--- src/rtl/camsim_tx.sv ---
// Camera bus transmitter: free-running cam_clk, 12-bit test-pattern pixels
// and hsync/vsync framing, all slot updates aligned to cam_clk falling edges.
//
// Ports:
//   clk          main clock
//   rst          synchronous active-high reset
//   enable       request frame transmission (sampled at frame boundaries)
//   pattern_sel  test pattern, latched at frame start
//   cam_clk      generated camera clock, period 2*CLK_DIV clk
//   cam_pixel    pixel data, stable across cam_clk rising edges
//   cam_hsync    high during horizontal blanking slots (and idle)
//   cam_vsync    high during vertical blanking lines and idle
//   busy         high while a frame is in progress
//   frame_done   one-clk pulse at the end of each frame
//   frame_count  frames completed since reset, wraps
module camsim_tx #(
   parameter int CLK_DIV  = 2,
   parameter int H_ACTIVE = 320,
   parameter int H_BLANK  = 16,
   parameter int V_ACTIVE = 256,
   parameter int V_BLANK  = 4
) (
   input  logic        clk,
   input  logic        rst,
   input  logic        enable,
   input  logic [1:0]  pattern_sel,
   output logic        cam_clk,
   output logic [11:0] cam_pixel,
   output logic        cam_hsync,
   output logic        cam_vsync,
   output logic        busy,
   output logic        frame_done,
   output logic [31:0] frame_count
);

   localparam int H_TOTAL = H_ACTIVE + H_BLANK;
   localparam int V_TOTAL = V_ACTIVE + V_BLANK;
   localparam int XW = (H_TOTAL > 1) ? $clog2(H_TOTAL) : 1;
   localparam int YW = (V_TOTAL > 1) ? $clog2(V_TOTAL) : 1;
   localparam int DW = (CLK_DIV > 1) ? $clog2(CLK_DIV) : 1;

   localparam logic [XW-1:0] X_MAX = XW'(H_TOTAL - 1);
   localparam logic [YW-1:0] Y_MAX = YW'(V_TOTAL - 1);
   localparam logic [XW-1:0] X_ACT = XW'(H_ACTIVE);
   localparam logic [YW-1:0] Y_ACT = YW'(V_ACTIVE);
   localparam logic [DW-1:0] D_MAX = DW'(CLK_DIV - 1);

   typedef enum logic [1:0] {
      IDLE,
      ACTIVE,
      VBLANK
   } state_t;

   state_t        state, state_nx;
   logic [DW-1:0] div;
   logic [XW-1:0] x, x_nx;
   logic [YW-1:0] y, y_nx;
   logic [1:0]    pat, pat_nx;
   logic [11:0]   fc, fc_nx;
   logic [11:0]   pixel_nx, px, py;
   logic          hsync_nx, vsync_nx, busy_nx, done_nx;
   logic [31:0]   count_nx;
   logic          tick, fall, last, start, stop;

   assign tick = (div == D_MAX);
   // cam_clk is 1 and about to toggle: this edge is the 1->0 transition
   assign fall = tick & cam_clk;
   assign last = (x == X_MAX) && (y == Y_MAX);

   always_ff @(posedge clk) begin
      if (rst) begin
         div         <= '0;
         cam_clk     <= 1'b0;
         state       <= IDLE;
         x           <= '0;
         y           <= '0;
         pat         <= '0;
         fc          <= '0;
         cam_pixel   <= '0;
         cam_hsync   <= 1'b1;
         cam_vsync   <= 1'b1;
         busy        <= 1'b0;
         frame_done  <= 1'b0;
         frame_count <= '0;
      end else begin
         div         <= tick ? '0 : div + 1'b1;
         cam_clk     <= cam_clk ^ tick;
         state       <= state_nx;
         x           <= x_nx;
         y           <= y_nx;
         pat         <= pat_nx;
         fc          <= fc_nx;
         cam_pixel   <= pixel_nx;
         cam_hsync   <= hsync_nx;
         cam_vsync   <= vsync_nx;
         busy        <= busy_nx;
         frame_done  <= done_nx;
         frame_count <= count_nx;
      end
   end

   always_comb begin
      state_nx = state;
      x_nx     = x;
      y_nx     = y;
      pat_nx   = pat;
      fc_nx    = fc;
      pixel_nx = cam_pixel;
      hsync_nx = cam_hsync;
      vsync_nx = cam_vsync;
      busy_nx  = busy;
      done_nx  = 1'b0;
      count_nx = frame_count;
      start    = 1'b0;
      stop     = 1'b0;
      px       = '0;
      py       = '0;

      if (fall) begin
         case (state)
            IDLE: start = enable;
            ACTIVE, VBLANK: begin
               if (last) begin
                  done_nx  = 1'b1;
                  count_nx = frame_count + 32'd1;
                  // back-to-back frames: restart on the same fall
                  start    = enable;
                  stop     = !enable;
               end else if (x == X_MAX) begin
                  x_nx = '0;
                  y_nx = y + 1'b1;
               end else begin
                  x_nx = x + 1'b1;
               end
            end
            default: stop = 1'b1;
         endcase

         if (start) begin
            x_nx    = '0;
            y_nx    = '0;
            pat_nx  = pattern_sel;
            // the count already includes a frame ending on this fall
            fc_nx   = count_nx[11:0];
            busy_nx = 1'b1;
         end

         if (stop) begin
            state_nx = IDLE;
            busy_nx  = 1'b0;
            pixel_nx = '0;
            hsync_nx = 1'b1;
            vsync_nx = 1'b1;
         end else if (state != IDLE || start) begin
            px = 12'(x_nx);
            py = 12'(y_nx);
            if (y_nx < Y_ACT) begin
               state_nx = ACTIVE;
               vsync_nx = 1'b0;
               if (x_nx < X_ACT) begin
                  hsync_nx = 1'b0;
                  case (pat_nx)
                     2'd0:    pixel_nx = px;
                     2'd1:    pixel_nx = py;
                     2'd2:    pixel_nx = px + py + fc_nx;
                     default: pixel_nx = (px[3] ^ py[3]) ? 12'hFFF : 12'h000;
                  endcase
               end else begin
                  hsync_nx = 1'b1;
                  pixel_nx = '0;
               end
            end else begin
               state_nx = VBLANK;
               vsync_nx = 1'b1;
               pixel_nx = '0;
               hsync_nx = !(x_nx < X_ACT);
            end
         end
      end
   end

endmodule

--- config.mk ---
export PLATFORM = ihp-sg13g2
export DESIGN_NAME = camsim_tx
export DESIGN_NICKNAME = d
export VERILOG_FILES = /design/src/rtl/camsim_tx.sv
export SDC_FILE = /design/constraint.sdc
export NUM_CORES = 1
export LEC_CHECK = 0
export ABC_CLOCK_PERIOD_IN_PS = 4200
export BUFFER_PORTS_ARGS = -buffer_cell sg13g2_buf_2
export CAP_MARGIN = 20
export CORE_UTILIZATION = 42
export CTS_CLUSTER_SIZE = 7
export DETAILED_ROUTE_END_ITERATION = 12
export PLACE_DENSITY_LB_ADDON = 0.1
export SYNTH_ARGS = -nofsm -noshare
export SYNTH_HDL_FRONTEND = slang
export SYNTH_SLANG_ARGS = --single-unit
--- constraint.sdc ---
create_clock -name clk -period 4.2 [get_ports clk]
set_input_delay 0.84 -clock clk [delete_from_list [all_inputs] [get_ports clk]]
set_output_delay 0.84 -clock clk [all_outputs]
set_load 0.005 [all_outputs]
==> results.yml <==
run_status:
  status: "complete, but fails checks"
  violations: "fanout limit"
yosys:
  synth.largest_area_cell: "dfrbpq_1"
  synth_ff_type: "dfrbpq_1"
  synthCells: 768
  syn_area_sq_um: 10840
  synthDistinctLibCells: 37
  ys_warn_count: 1
  synth_most_common_cell: "nor2_1"
  ys_ff_latch: 84
  ys_top_cells_by_area: "dfrbpq_1 38%, nor2_1 8.4%, xnor2_1 8.3%, nand2_1 4.6%, a21oi_1 4.0%"
  synth_top_area_share: 0.3797
  syn_area_per_cell_sq_um: 14.11
  yosys-top-cells-count: "126 x nor2_1, 84 x dfrbpq_1, 68 x nand2_1, 62 x xnor2_1, 48 x a21oi_1"
  seq_area_frac_synth: 0.3797
timing:
  fin_crit_ns: 3.364
  rsz0062_at_grt: "false"
  maxSlewViolCount: 0
  post-route-period-util: 0.8009
  drv_fanout: 1
  finalSetupTns_ns: 0
  setup_viol: 0
  maxSlewHeadroom: 0.8034
  clock.fmax_mhz: 297.3
  hold_viol: 0
  whs_ns: 0.2882
  clock_skew_ns: 0.01092
  tightestPinTransition_ns: 0.4929
global_routing:
  grt_pass1_vias: 5495
  grt_usage: 0.08068
  grt_max_degree: 17
  grt_pass1_wl_microns: 36040
  overflow: 0
  antenna_found_initial: 0
cts:
  clock_sinks: 84
  hold_buffers: 0
  clock_path_buffers: 2
  clock_latency_ns: 0.30
  postCtsResizedCells: 0
  cts_made_buffers: 17
  post-cts-setup-buffers: 0
  root_buffer: "buf_8"
  clk_pin_slew_ns: 0.03
  htree_levels: 4
  cts_tree: "done"
power_and_ir_drop:
  power_switching_share: 0.1623
  ir_worst_vdd_uv: 2801
  p_per_area_nw_per_um2: 161.0
  p_leak_nw: 857.4
  combPwrFrac: 0.038
  internal_power_mw: 1.687
  seq_power_share: 0.541
  pwr-share-clk: 0.421
  power.switching_mw: 0.3271
place:
  io_buffers: 53
  dp_hpwl_microns: 18190
  gp_congestion: 0.5110
  placed_area_sq_um: 11700
  dp_cells: 887
route:
  vias: 5489
  viasPerCell: 5.992
  detail-route-antenna-nets: 0
  wl_metal3_microns: 9629
  wl_per_cell_microns: 24.70
  wl_metal2_microns: 12180
  firstDrtPassIters: 4
  drc: 0
  routed_wl_microns: 22620
  wl_metal4_microns: 800
  drt_iter0_drc: 387
  maxUsedRoutingLayer: "Metal5"
layout:
  final_util: 0.4916
  drive_above_1_share: 0.09498
  nets: 911
  finalInstanceArea_sq_um: 12510
  area_delta_synth_final_pct: 15.43
  final_cells: 916
  n_antenna_cell: 0
setup_path:
  reg2reg_to: "frame_count[31]$_SDFFE_PP0P_"
  crit-reg2reg-launch: "state[0]$_SDFFE_PP0P_"
  path_class: "reg -> reg"
  r2r_setup_slack_ns: 0.84
  ff2ff_path_depth: 16
  cp.arrival_ns: 3.54
  cp_max_fo: 7
  crit_path_start_kind: "flop"
  cp.required_ns: 4.38
  end_kind: "flop"
min_path:
  min_path_cells: 1
  worstHoldStart: "div$_SDFF_PP0_"
  min_to: "div$_SDFF_PP0_"
  hold_path_class: "reg -> reg"
die:
  num_rows: 42
  taps: 0
  dieWidth_microns: 195.6
  io_pins: 54
  die_h_microns: 195.6
  core_area_sq_um: 25450
  start_util: 0.4259
  die_area_sq_um: 38280
job:
  cap_violations: 0
stage by stage:
step | setup slack, ns | power (mW)
2_1_floorplan | 1.352 | 1.155
3_3_place_gp | 0.9566 | 1.173
3_5_place_dp | 0.8583 | 1.175
4_1_cts | 0.8516 | 2.032
5_1_grt | 0.6041 | 2.074
6_report | 0.8362 | 2.015
cells by family (layout without fill, tap and decap cells):
group,count (synthesis),in the layout,share of synthesized area
AND/OR/NAND/NOR,349,349,0.2848
buffers and inverters,88,153,0.06395
multiplexers,5,5,0.008370
XOR/XNOR,85,85,0.1138
other,1,84,0.0006696
flip-flops,84,84,0.3797
AO/OA/AOI/OAI,156,156,0.1487
critical path, cell delays in order (launching register included):
cell,delay (ns)
dfrbpq_1,0.25
xor2_1,0.28
and3_2,0.27
buf_1,0.17
nand4_1,0.15
buf_1,0.18
nor4_2,0.18
nand4_1,0.32
nor4_2,0.27
nand4_1,0.30
nor3_2,0.16
and3_2,0.20
nand3_1,0.18
inv_1,0.08
nand3_1,0.10
xor2_1,0.11
nor2_1,0.05
how the worst max path moves through the flow:
stage | startpoint | to | slack, ns | cells after the start
floorplan | enable | cam_pixel[10]$_SDFFE_PP0P_ | 1.35 | 14
global placement | enable | cam_pixel[10]$_SDFFE_PP0P_ | 0.96 | 16
detailed placement | state[0]$_SDFFE_PP0P_ | frame_count[31]$_SDFFE_PP0P_ | 0.86 | 16
CTS | state[0]$_SDFFE_PP0P_ | frame_count[31]$_SDFFE_PP0P_ | 0.85 | 16
global route | state[0]$_SDFFE_PP0P_ | frame_count[31]$_SDFFE_PP0P_ | 0.60 | 16
finish | state[0]$_SDFFE_PP0P_ | frame_count[31]$_SDFFE_PP0P_ | 0.84 | 16
layout by cell type (no fill, tap or decap), drive strengths merged, types with 26 or more instances in the layout:
cell	n
a21oi	49
a22oi	26
buf	115
dfrbpq	84
inv	38
nand2	69
nand3	29
nor2	126
nor3	26
o21ai	46
tiehi	84
xnor2	62
power by group through the flow:
| stage | Clock (mW) | Sequential, mW | Combinational (mW) |
|---|---|---|---|
| 6_report | 0.849 | 1.09 | 0.0765 |
| 4_1_cts | 0.868 | 1.09 | 0.0755 |
| 5_1_grt | 0.898 | 1.09 | 0.0871 |
| 2_1_floorplan | 0 | 1.10 | 0.0566 |
| 3_3_place_gp | 0 | 1.10 | 0.0739 |
| 3_5_place_dp | 0 | 1.10 | 0.0752 |
final cells by class:
type / count / area (sq um)
fillers: 1534 / 12940
flip-flops and latches: 84 / 4115
inverters: 26 / 141.5
tie cells: 84 / 609.6
repair buffers: 98 / 807.4
multi-input cells: 595 / 6024
clock buffers: 17 / 749.3
clock inverters: 12 / 65.32
sequential cells by signal, summed over array words and instances, names as in the netlist:
| register | cells |
|---|---|
| frame_count | 32 |
| cam_pixel | 12 |
| fc | 12 |
| x | 9 |
| y | 9 |
| pat | 2 |
| state | 2 |
| busy | 1 |
| cam_clk | 1 |
| cam_hsync | 1 |
| cam_vsync | 1 |
| div | 1 |
| frame_done | 1 |
routing by layer:
layer | GRT usage | vias to the layer above
Metal1 | - | 2873
Metal2 | 0.2088 | 2486
Metal3 | 0.1230 | 126
Metal4 | 0.0005792 | 4
Metal5 | 0 | -
Note: power is estimated with default switching activity, not from simulation.
